## config.mk

```make
export PLATFORM = ihp-sg13g2
export DESIGN_NAME = alu_operand_loader_flat
export DESIGN_NICKNAME = d
export VERILOG_FILES = /design/src/rtl/alu_operand_loader_if.sv /design/src/rtl/alu_operand_loader.sv /design/src/flat_wrapper.sv
export SDC_FILE = /design/constraint.sdc
export NUM_CORES = 1
export LEC_CHECK = 0
export ABC_AREA = 1
export BUFFER_PORTS_ARGS = -buffer_cell sg13g2_buf_4
export CORE_UTILIZATION = 51
export DETAILED_ROUTE_END_ITERATION = 16
export PLACE_DENSITY = 0.77
export SLEW_MARGIN = 10
export SYNTH_ARGS = -nofsm -noshare
export SYNTH_HDL_FRONTEND = slang
export SYNTH_SLANG_ARGS = --single-unit
```

## constraint.sdc

```tcl
create_clock -name clk -period 1.9 [get_ports clk]
set_input_delay 0.475 -clock clk [delete_from_list [all_inputs] [get_ports clk]]
set_output_delay 0.475 -clock clk [all_outputs]
set_load 0.02 [all_outputs]
```

## src/rtl/alu_operand_loader_if.sv

```systemverilog
// Board-side bundle of the operand loader: switch/button inputs and the ALU-facing outputs.
// The loader uses the slave modport; the board/testbench side uses master.
interface alu_operand_loader_if;
    logic [7:0] sw;
    logic       btn_enter;
    logic       btn_clear;
    logic [7:0] A;
    logic [7:0] B;
    logic [3:0] ALU_Sel;
    logic       operands_valid;
    logic [3:0] state_led;
    logic       err;

    modport master (
        output sw, btn_enter, btn_clear,
        input  A, B, ALU_Sel, operands_valid, state_led, err
    );

    modport slave (
        input  sw, btn_enter, btn_clear,
        output A, B, ALU_Sel, operands_valid, state_led, err
    );
endinterface

```

## src/rtl/alu_operand_loader.sv

```systemverilog
// Operand loader for the 8-bit ALU: debounced enter/clear buttons step A -> B -> SEL -> RUN.
// Optional macro ALU_DIVZERO_GUARD_EN rejects a divide select while B is zero and raises err.
module alu_operand_loader #(
    parameter int unsigned DEBOUNCE_CYCLES = 500000,
    parameter int unsigned CNT_W           = 20
) (
    input logic                clk,
    input logic                rst,
    alu_operand_loader_if.slave bus
);

    localparam logic [CNT_W-1:0] CNT_LAST = CNT_W'(DEBOUNCE_CYCLES - 1);

    typedef enum logic [1:0] {S_A, S_B, S_SEL, S_RUN} state_t;

    // Index 0 = enter, index 1 = clear
    logic [1:0]            sync1, sync2, db, db_q, press;
    logic [1:0][CNT_W-1:0] cnt;

    always_ff @(posedge clk or posedge rst) begin
        if (rst) begin
            sync1 <= '0;
            sync2 <= '0;
            db    <= '0;
            db_q  <= '0;
            press <= '0;
            cnt   <= '0;
        end else begin
            sync1 <= {bus.btn_clear, bus.btn_enter};
            sync2 <= sync1;
            db_q  <= db;
            for (int unsigned i = 0; i < 2; i++) begin
                // Counter only runs while a level change is pending; any reversion restarts it.
                if (sync2[i] == db[i]) begin
                    cnt[i] <= '0;
                end else if (cnt[i] == CNT_LAST) begin
                    cnt[i] <= '0;
                    db[i]  <= sync2[i];
                end else begin
                    cnt[i] <= cnt[i] + 1'b1;
                end
                press[i] <= db[i] & ~db_q[i];
            end
        end
    end

    logic enter, clear;
    assign enter = press[0];
    assign clear = press[1];

    logic       reject;
    state_t     state, state_n;
    logic [7:0] a_q, b_q;
    logic [3:0] sel_q;
    logic       valid_q, valid_n;
    logic [3:0] led_q, led_n;

`ifdef ALU_DIVZERO_GUARD_EN
    logic err_q;
    assign reject = enter && (state == S_SEL) && (bus.sw[3:0] == 4'b0011) && (b_q == '0);

    always_ff @(posedge clk or posedge rst) begin
        if (rst)        err_q <= 1'b0;
        else if (clear) err_q <= 1'b0;
        else if (enter) err_q <= reject;
    end
    assign bus.err = err_q;
`else
    assign reject  = 1'b0;
    assign bus.err = 1'b0;
`endif

    always_ff @(posedge clk or posedge rst) begin
        if (rst) begin
            state   <= S_A;
            valid_q <= 1'b0;
            led_q   <= 4'b0001;
        end else begin
            state   <= state_n;
            valid_q <= valid_n;
            led_q   <= led_n;
        end
    end

    always_comb begin
        state_n = state;
        if (clear) begin
            state_n = S_A;
        end else if (enter) begin
            case (state)
                S_A:     state_n = S_B;
                S_B:     state_n = S_SEL;
                S_SEL:   state_n = reject ? S_SEL : S_RUN;
                S_RUN:   state_n = S_A;
                default: state_n = S_A;
            endcase
        end
    end

    // Decoded from next state so the registered LEDs/valid track state without lag.
    always_comb begin
        valid_n = (state_n == S_RUN);
        led_n   = 4'b0001;
        case (state_n)
            S_A:     led_n = 4'b0001;
            S_B:     led_n = 4'b0010;
            S_SEL:   led_n = 4'b0100;
            S_RUN:   led_n = 4'b1000;
            default: led_n = 4'b0001;
        endcase
    end

    always_ff @(posedge clk or posedge rst) begin
        if (rst) begin
            a_q   <= '0;
            b_q   <= '0;
            sel_q <= '0;
        end else if (clear) begin
            a_q   <= '0;
            b_q   <= '0;
            sel_q <= '0;
        end else if (enter) begin
            case (state)
                S_A:     a_q <= bus.sw;
                S_B:     b_q <= bus.sw;
                S_SEL:   if (!reject) sel_q <= bus.sw[3:0];
                default: ;
            endcase
        end
    end

    assign bus.A              = a_q;
    assign bus.B              = b_q;
    assign bus.ALU_Sel        = sel_q;
    assign bus.operands_valid = valid_q;
    assign bus.state_led      = led_q;

endmodule

```

## src/flat_wrapper.sv

```systemverilog
// flat-port wrapper written by rule: the top's interface ports become plain ports
module alu_operand_loader_flat 
#(
    parameter int unsigned DEBOUNCE_CYCLES = 500000,
    parameter int unsigned CNT_W           = 20
)
  (clk, rst, bus_sw, bus_btn_enter, bus_btn_clear, bus_A, bus_B, bus_ALU_Sel, bus_operands_valid, bus_state_led, bus_err);
  alu_operand_loader_if bus_i ();
  input logic clk;
  input logic rst;
  input wire logic [$bits(bus_i.sw)-1:0] bus_sw;
  input wire logic [$bits(bus_i.btn_enter)-1:0] bus_btn_enter;
  input wire logic [$bits(bus_i.btn_clear)-1:0] bus_btn_clear;
  output wire logic [$bits(bus_i.A)-1:0] bus_A;
  output wire logic [$bits(bus_i.B)-1:0] bus_B;
  output wire logic [$bits(bus_i.ALU_Sel)-1:0] bus_ALU_Sel;
  output wire logic [$bits(bus_i.operands_valid)-1:0] bus_operands_valid;
  output wire logic [$bits(bus_i.state_led)-1:0] bus_state_led;
  output wire logic [$bits(bus_i.err)-1:0] bus_err;
  assign bus_i.sw = bus_sw;
  assign bus_i.btn_enter = bus_btn_enter;
  assign bus_i.btn_clear = bus_btn_clear;
  assign bus_A = bus_i.A;
  assign bus_B = bus_i.B;
  assign bus_ALU_Sel = bus_i.ALU_Sel;
  assign bus_operands_valid = bus_i.operands_valid;
  assign bus_state_led = bus_i.state_led;
  assign bus_err = bus_i.err;
  alu_operand_loader #(.DEBOUNCE_CYCLES(DEBOUNCE_CYCLES), .CNT_W(CNT_W)) u_core (.clk(clk), .rst(rst), .bus(bus_i));
endmodule
```

======== After elaboration in Yosys (flattened, before gate mapping) ========
Index checks and enable logic that the tools add are counted.
W data, S select, Z words.
cells by class
  muxes and demuxes ....................... 17
  reduce and logical (&&, ||, !) cells .... 11
  equality and inequality tests ........... 10
  add/sub/neg operators ................... 2
  bitwise gates (word level) .............. 6
operator list
  operator                 number
  $mux W20                 4
  $mux W8                  6
  $add A20 B1 Y20 const B  2
  $eq A20 B19 Y1 const B   2
  $pmux W4 S4              1
  $mux W4                  3
  $reduce_and A2 Y1        5
  $eq A2 B2 Y1 const B     4
  $pmux W2 S4              1
  $reduce_bool A2 Y1       4
  $eq A2 B1 Y1 const B     2
  $logic_not A2 Y1         2
  $mux W2                  2
  $not A1 Y1               4
  $and A1 B1 Y1            2
  $eq A1 B1 Y1             2
storage, ports and cells
  input bits .............................. 12
  logic and storage cells ................. 60
  bits in registers ....................... 77

======== Depth between registers and ports, before layout ========
Gate-level depths: netlist of the first run.
  depth after elaboration ................. 6
  depth in mapped cells ................... 15
  gate-level depth less buffers ........... 15

======== Worst setup path after synthesis of the first run ========
Ideal clock, no wire load.
  path kind ............................... reg2reg
  from .................................... register u_core.cnt[20] in the netlist's numbering
  to ...................................... register u_core.cnt[39] in the netlist's numbering
  setup slack ............................. 0.329 ns
  required time ........................... 1.781 ns
  arrival time ............................ 1.452 ns
  stages on the path, launching flop included .. 12
  library setup time ...................... 0.119 ns
  path through ............................ dfrbpq_1 > nand2_2 > nor3_2 > nand4_1 > nor3_2 > nand3_1 > nor3_2 > nand3_1 > nor3_2 > nand2_2 > nand2b_2 > nor2b_2
on the way
  longest elaborated chain between the ends .. 3
  elaborated cells on any way between the ends .. 4
  classes of those cells .................. add/sub (1); eq/ne (1); mux (2)
ends and longest elaborated chain
  item                                               RTL line                                            source
  from (decl)                                        alu_operand_loader.sv:18                            logic [1:0][CNT_W-1:0] cnt;
  from (signal, indexed assignment)                  alu_operand_loader.sv:40                            cnt[i] <= cnt[i] + 1'b1;
  $add A20 B1 Y20 or $eq A20 B19 Y1 (tied branches)  alu_operand_loader.sv:40, alu_operand_loader.sv:36
  $mux W20 (*)                                       alu_operand_loader.sv:36                            end else if (cnt[i] == CNT_LAST) begin
  $mux W20 (*)                                       alu_operand_loader.sv:34                            if (sync2[i] == db[i]) begin
Every way passes the cells marked *; elsewhere a longest branch is shown, timed or not.
A chain may end at the register's enable or synchronous reset.

======== Final worst setup path of the first run ========
  from .................................... register u_core.cnt[21] in the netlist's numbering
  to ...................................... register u_core.cnt[39] in the netlist's numbering
The elaborated chain is that of the path after synthesis.

==> flow_metrics.env, run 1 <==
export IMPL_tns_ns=0
export IMPL_clock_latency_ns=0.33
export IMPL_grt_overflow_total=0
export IMPL_layout_drive_gt1_share_pct=18.6
export IMPL_post_route_period_util_pct=91.0
export IMPL_wl_metal3_um=3860
export IMPL_min_path_type="flop to flop"
export IMPL_clock_fmax_mhz=578
export IMPL_dp_hpwl_um=6350
export IMPL_gp_congestion=0.463
export IMPL_power_leakage_nw=288
export IMPL_antenna_found_initial=0
export IMPL_metal4WireLength_um=232
export IMPL_initial_core_util_pct=53.8
export IMPL_clk_pin_slew_ns=0.03
export IMPL_cts_sinks=76
export IMPL_slew_headroom_pct=86.9
export IMPL_failed_checks="fanout limit"
export IMPL_slowest_delay_ns=0.21
export IMPL_chipHeight_um=142
export IMPL_pin_count=38
export IMPL_path_cells="nand2_2 > nor3_2 > nand4_1 > nor3_2 > nand3_1 > nor3_2 > nand3_1 > nor3_2 > nand2_2 > nand2b_2 > nor2b_2"
export IMPL_syn_area_um2=5850
export IMPL_status="complete, but fails checks"
export IMPL_synth_cells=319
export IMPL_postRouteAntennaNets=0
export IMPL_seq_area_frac_synth_pct=63.6
export IMPL_crit_path_max_fanout=4
export IMPL_diodes=0
export IMPL_crit_slowest_cell="nand4_1"
export IMPL_cp_required_ns=2.11
export IMPL_dieArea_um2=20200
export IMPL_drc=0
export IMPL_power_density_nw_per_um2=467
export IMPL_instances_no_fill=398
export IMPL_drtIter0Drc=144
export IMPL_place_inst=367
export IMPL_crit_arrival_ns=1.94
export IMPL_finalClockSkew_ns=0.00346
export IMPL_grt_pass1_vias=2310
export IMPL_tightestPinTransition_ns=0.328
export IMPL_tap_cells=0
export IMPL_fin_crit_ns=1.73
export IMPL_final_common_cell="dfrbpq_1"
export IMPL_root_buffer="buf_4"
export IMPL_grt_pass1_wl_um=13800
export IMPL_grt_max_degree=17
export IMPL_synth_compound_gate_area_share_pct=1.40
export IMPL_ctsHtreeMaxLevel=4
export IMPL_syn_to_final_growth_pct=19.0
export IMPL_syn_nets=331
export IMPL_drv_fanout=1
export IMPL_grt_usage_pct=6.12
export IMPL_synth_simple_area_share_pct=23.9
export IMPL_seq_area_um2=3730
export IMPL_post_dp_cell_area_um2=6460
export IMPL_fp_dieW_um=142
export IMPL_synth_area_leader_cell="dfrbpq_1"
export IMPL_synth_distinct_cells=21
export IMPL_critPathLaunchType="flop"
export IMPL_drtPass1Iterations=4
export IMPL_viasPerCell=5.83
export IMPL_layout_nets=408
export IMPL_hold_viol=0
export IMPL_synthTopCellsByArea="dfrbpq_1 64%, nor2_1 6.5%, nor3_1 5.6%"
export IMPL_tritoncts_num_buffers=17
export IMPL_cts_tree="done"
export IMPL_ys_warn_count=1
export IMPL_vias=2322
export IMPL_drv_slew=0
export IMPL_fin_area_um2=6960
export IMPL_rows=27
export IMPL_wl_um=8490
export IMPL_cp_top_family="simple AND/OR/NAND/NOR gates"
export IMPL_ys_ff_latch=76
export IMPL_cts_path_max_buffers=2
export IMPL_crit_buf_inv=0
export IMPL_wl_metal2_um=4400
export IMPL_fillers=525
export IMPL_multi_input_area_um2=1820
export IMPL_syn_area_per_cell_um2=18.3
export IMPL_ir_drop_mv=5.09
export IMPL_yosysTopAreaCellShare_pct=63.6
export IMPL_crit_top_cell="nor3_2"
export IMPL_synth_comb_area_leader="simple AND/OR/NAND/NOR gates"
export IMPL_drv_cap=0
export IMPL_wire_per_inst_um=21.3
export IMPL_port_buffers=36
export IMPL_path_class="flop to flop"
export IMPL_yosys_area_share_xor_xnor_pct=1.24
export IMPL_setup_viol=0
export IMPL_synth_area_mux_share_pct=4.34
export IMPL_endpoint_kind="flop"
export IMPL_core_area_um2=10900
export IMPL_final_cell_mix="74 x dfrbpq_1, 52 x nor2_1, 51 x inv_1"
[synthesized netlist by cell type]
cell type   n
xnor2_1     1
and3_1      1
nor2b_2     4
mux2_1     14
nand2_2     4
and2_1      1
o21ai_1     9
nand2_1    22
nand2b_2    1
nor3_1     36
nor2_1     52
buf_1       7
inv_1      48
nand4_1     5
nor4_1      4
tielo       1
nand3_1    15
nor3_2      6
xor2_1      4
nor2b_1     8
dfrbpq_1   76
[registers in the layout, summed over array words and instances (netlist names), 4 cells and up]
name                  flops
u_core.cnt               40
u_core.bus.state_led      4
u_core.bus.B              8
u_core.bus.ALU_Sel        4
u_core.bus.A              8
[layout make-up]
type | count | share of cell area (%)
Clock inverter | 4 | 0.313
Clock buffer | 17 | 5.63
Sequential cell | 76 | 53.5
Tie cell | 1 | 0.104
Multi-Input combinational cell | 187 | 26.1
Inverter | 48 | 3.78
Timing Repair Buffer | 65 | 10.5
[timing repair]
item | 4_1_cts | 5_1_grt
endpoints found under the setup margin | 0 | 6
hold endpoints to repair | 0 | 0
setup buffers | 0 | 10
resized for setup | 0 | 5
hold buffers | 0 | 0
[logic make-up (layout without fill, tap and decap cells)]
logic type      after synthesis  count (layout)
xor+xnor                      5               5
mux                          14              14
simple gates                159             159
buf+inv                      55             134
flops                        76              76
compound gates                9               9
other cells                   1               1
[routing by layer]
metal   vias to the layer above  share of wire (%)  global-route usage, %
Metal4                        0                2.7                      0
Metal5                        -                  0                      0
Metal2                     1030                 52                   15.2
Metal1                     1246                  -                      -
Metal3                       46                 45                   9.86
[through the flow]
step | setup slack, ns | hold WS, ns | util [%] | power, W
2_1_floorplan | 0.329 | 0.184 | - | 0.00221
3_3_place_gp | 0.203 | 0.185 | 59.4 | 0.00223
3_5_place_dp | 0.149 | 0.185 | 59.4 | 0.00224
4_1_cts | 0.137 | 0.194 | 63.2 | 0.00327
5_1_grt | -0.0108 | 0.192 | 64.0 | 0.00335
6_report | 0.171 | 0.194 | 64.0 | 0.00325
[final timing paths]
path                       cells after the start            start         endpoint  slack, ns
max                                           11   u_core.cnt[21]   u_core.cnt[39]       0.17
max in group asynchronous                      4              rst   u_core.cnt[38]       1.02
min in group asynchronous                      2              rst   u_core.cnt[23]       0.39
min                                            0  u_core.sync1[1]  u_core.sync2[1]       0.19
max reg2reg                                   11   u_core.cnt[21]   u_core.cnt[39]       0.17
min reg2reg                                    0  u_core.sync1[1]  u_core.sync2[1]       0.19
[power breakdown]
part	switching, W	internal [W]
Clock	0.000396	0.000639
Sequential	0.00000509	0.00215
Combinational	0.0000386	0.0000216
Total	0.000440	0.00281
(Power assumes the default switching activity.)
==> run 2: changes to the inputs <==
--- a/config.mk
+++ b/config.mk
@@ -7,9 +7,11 @@
 export LEC_CHECK = 0
 export ABC_AREA = 1
 export BUFFER_PORTS_ARGS = -buffer_cell sg13g2_buf_4
-export CORE_UTILIZATION = 51
+export CELL_PAD_IN_SITES_DETAIL_PLACEMENT = 1
+export CELL_PAD_IN_SITES_GLOBAL_PLACEMENT = 1
+export CORE_UTILIZATION = 42
 export DETAILED_ROUTE_END_ITERATION = 16
-export PLACE_DENSITY = 0.77
+export PLACE_DENSITY_LB_ADDON = 0.1
 export SLEW_MARGIN = 10
 export SYNTH_ARGS = -nofsm -noshare
 export SYNTH_HDL_FRONTEND = slang
==> run 2 against run 1 <==
Against the previous run:
- the run still ends with fanout limit unresolved
- design area increased by 0.21%
- critical path depth unchanged
- die area increased by 16%
- sequential cell count unchanged
==> flow_metrics.env, run 2 (synthesis gave the netlist of run 1 again) <==
export IMPL_status="complete, but fails checks"
export IMPL_failed_checks="fanout limit"
export IMPL_setup_viol=0
export IMPL_pin_count=38
export IMPL_final_core_util_pct=52.3
export IMPL_crit_slowest_cell="nand4_1"
export IMPL_crit_arrival_ns=1.98
export IMPL_gp_congestion=0.471
export IMPL_cts_path_max_buffers=2
export IMPL_clk_pin_slew_ns=0.03
export IMPL_dieArea_um2=23400
export IMPL_p_int_w=0.00281
export IMPL_clock_latency_ns=0.33
export IMPL_whs_ns=0.191
export IMPL_diodes=0
export IMPL_drtPass1Iterations=4
export IMPL_vias=2298
export IMPL_drv_slew=0
export IMPL_path_class="flop to flop"
export IMPL_ctsHtreeMaxLevel=4
export IMPL_tightestPinTransition_ns=0.348
export IMPL_grt_pass1_wl_um=15100
export IMPL_viasPerCell=5.73
export IMPL_grt_max_degree=17
export IMPL_place_ws_ns=0.172
export IMPL_largest_reg_flops=40
export IMPL_final_cell_mix="76 x dfrbpq_1, 52 x nor2_1, 51 x inv_1"
export IMPL_root_buffer="buf_4"
export IMPL_layout_drive_gt1_share_pct=17.7
export IMPL_final_common_cell="dfrbpq_1"
export IMPL_min_path_type="flop to flop"
export IMPL_cp_required_ns=2.11
export IMPL_crit_path_max_fanout=4
export IMPL_drv_fanout=1
export IMPL_wl_metal2_um=4700
export IMPL_use_metal4_pct=0
export IMPL_cp_top_family="simple AND/OR/NAND/NOR gates"
export IMPL_cts_tree="done"
export IMPL_metal4WireLength_um=75
export IMPL_postRouteAntennaNets=0
export IMPL_rows=30
export IMPL_antenna_found_initial=0
export IMPL_wl_metal3_um=4230
export IMPL_power_leakage_nw=399
export IMPL_tritoncts_num_buffers=17
export IMPL_fp_dieW_um=153
export IMPL_crit_top_cell="nor3_2"
export IMPL_clkPwrFrac_pct=32.1
export IMPL_layout_nets=411
export IMPL_fin_crit_ns=1.77
export IMPL_rsz0062_at_grt="yes"
export IMPL_wire_per_inst_um=22.5
export IMPL_top_usage_layer="Metal2"
export IMPL_top_register="u_core.cnt"
export IMPL_core_area_um2=13300
export IMPL_netSwitchingFraction_pct=13.9
export IMPL_tap_cells=0
export IMPL_syn_to_final_growth_pct=19.3
export IMPL_drtIter0Drc=96
export IMPL_place_inst=372
export IMPL_instances_no_fill=401
export IMPL_use_metal2_pct=13.3
export IMPL_cts_sinks=76
export IMPL_grt_use_metal3_pct=9.52
export IMPL_slowest_delay_ns=0.21
export IMPL_chipHeight_um=153
export IMPL_grt_overflow_total=0
export IMPL_p_comb_share_pct=1.9
export IMPL_post_route_period_util_pct=93.3
export IMPL_drv_cap=0
export IMPL_clock_fmax_mhz=564
export IMPL_port_buffers=36
export IMPL_ir_drop_mv=8.12
export IMPL_netSwitchingPower_w=0.000452
export IMPL_initial_core_util_pct=43.9
export IMPL_hold_viol=0
export IMPL_power_density_nw_per_um2=468
export IMPL_rrSetupSlack_ns=0.13
export IMPL_wl_um=9010
export IMPL_grt_usage_pct=5.60
export IMPL_endpoint_kind="flop"
export IMPL_drc=0
export IMPL_finalClockSkew_ns=0.00323
export IMPL_path_cells="nand2_2 > nor3_2 > nand4_1 > nor3_2 > nand3_1 > nor3_2 > nand3_1 > nor3_2 > nand2_2 > nand2b_2 > nor2b_2"
export IMPL_dp_hpwl_um=6800
export IMPL_slew_headroom_pct=86.1
export IMPL_setup_slack_ns=0.127
export IMPL_fillers=863
export IMPL_crit_buf_inv=0
export IMPL_critPathLaunchType="flop"
export IMPL_grt_pass1_vias=2536
export IMPL_seqPwrFrac_pct=66.0
## run 2: cell types whose count changed in the layout (fill, tap and decap cells not counted), sizes merged
| cell | previous run | this run |
|---|---|---|
| buf | 82 | 85 |
## run 2: power groups by stage
stage / clock [W] / sequential [W] / combinational [W]
after global routing: 0.00113 / 0.00215 / 0.0000707
after CTS: 0.00107 / 0.00215 / 0.0000635
after global placement: 0 / 0.00217 / 0.0000628
final: 0.00105 / 0.00215 / 0.0000618
after detailed placement: 0 / 0.00217 / 0.0000630
after floorplan: 0 / 0.00217 / 0.0000326
## run 2: stage by stage
| stage | instance area (µm²) | power (W) | TNS [ns] |
|---|---|---|---|
| finish | 6980 | 0.00326 | 0 |
| global route | 6980 | 0.00335 | -0.137 |
| global placement | 6500 | 0.00224 | 0 |
| CTS | 6910 | 0.00329 | 0 |
| detailed placement | 6500 | 0.00224 | 0 |
| floorplan | 5850 | 0.00221 | 0 |
## run 2: cell type report
type | count | area, µm² | share of cell area, %
Multi-Input combinational cell | 187 | 1810 | 26.0
Tie cell | 1 | 7.26 | 0.104
Inverter | 48 | 263 | 3.77
Sequential cell | 76 | 3720 | 53.4
Clock buffer | 17 | 392 | 5.62
Timing Repair Buffer | 68 | 755 | 10.8
Clock inverter | 4 | 21.8 | 0.312
## run 2: worst paths after layout
| check | start | endpoint | cells past startpoint |
|---|---|---|---|
| max | u_core.cnt[20] | u_core.cnt[39] | 11 |
| min | u_core.sync1[0] | u_core.sync2[0] | 0 |
| max reg2reg | u_core.cnt[20] | u_core.cnt[39] | 11 |
| min reg2reg | u_core.sync1[0] | u_core.sync2[0] | 0 |
| max in group asynchronous | rst | u_core.cnt[30] | 4 |
| min in group asynchronous | rst | u_core.cnt[35] | 2 |
## run 2: layer usage
| metal | share of wire [%] | vias up |
|---|---|---|
| Metal2 | 52 | 1039 |
| Metal3 | 47 | 13 |
| Metal5 | 0 | - |
| Metal4 | 0.83 | 0 |
| Metal1 | - | 1246 |
## run 2: worst register-to-register path, stage by stage (launching register included)
cell      delay (ns)
dfrbpq_1        0.20
nand2_2         0.07
nor3_2          0.10
nand4_1         0.21
nor3_2          0.18
nand3_1         0.19
nor3_2          0.17
nand3_1         0.15
nor3_2          0.18
nand2_2         0.09
nand2b_2        0.04
nor2b_2         0.09
## run 2: repair_timing
item | in CTS | in global routing
setup endpoints to repair | 0 | 7
setup buffers | 0 | 8
gates resized for setup | 0 | 2
hold buffers | 0 | 0
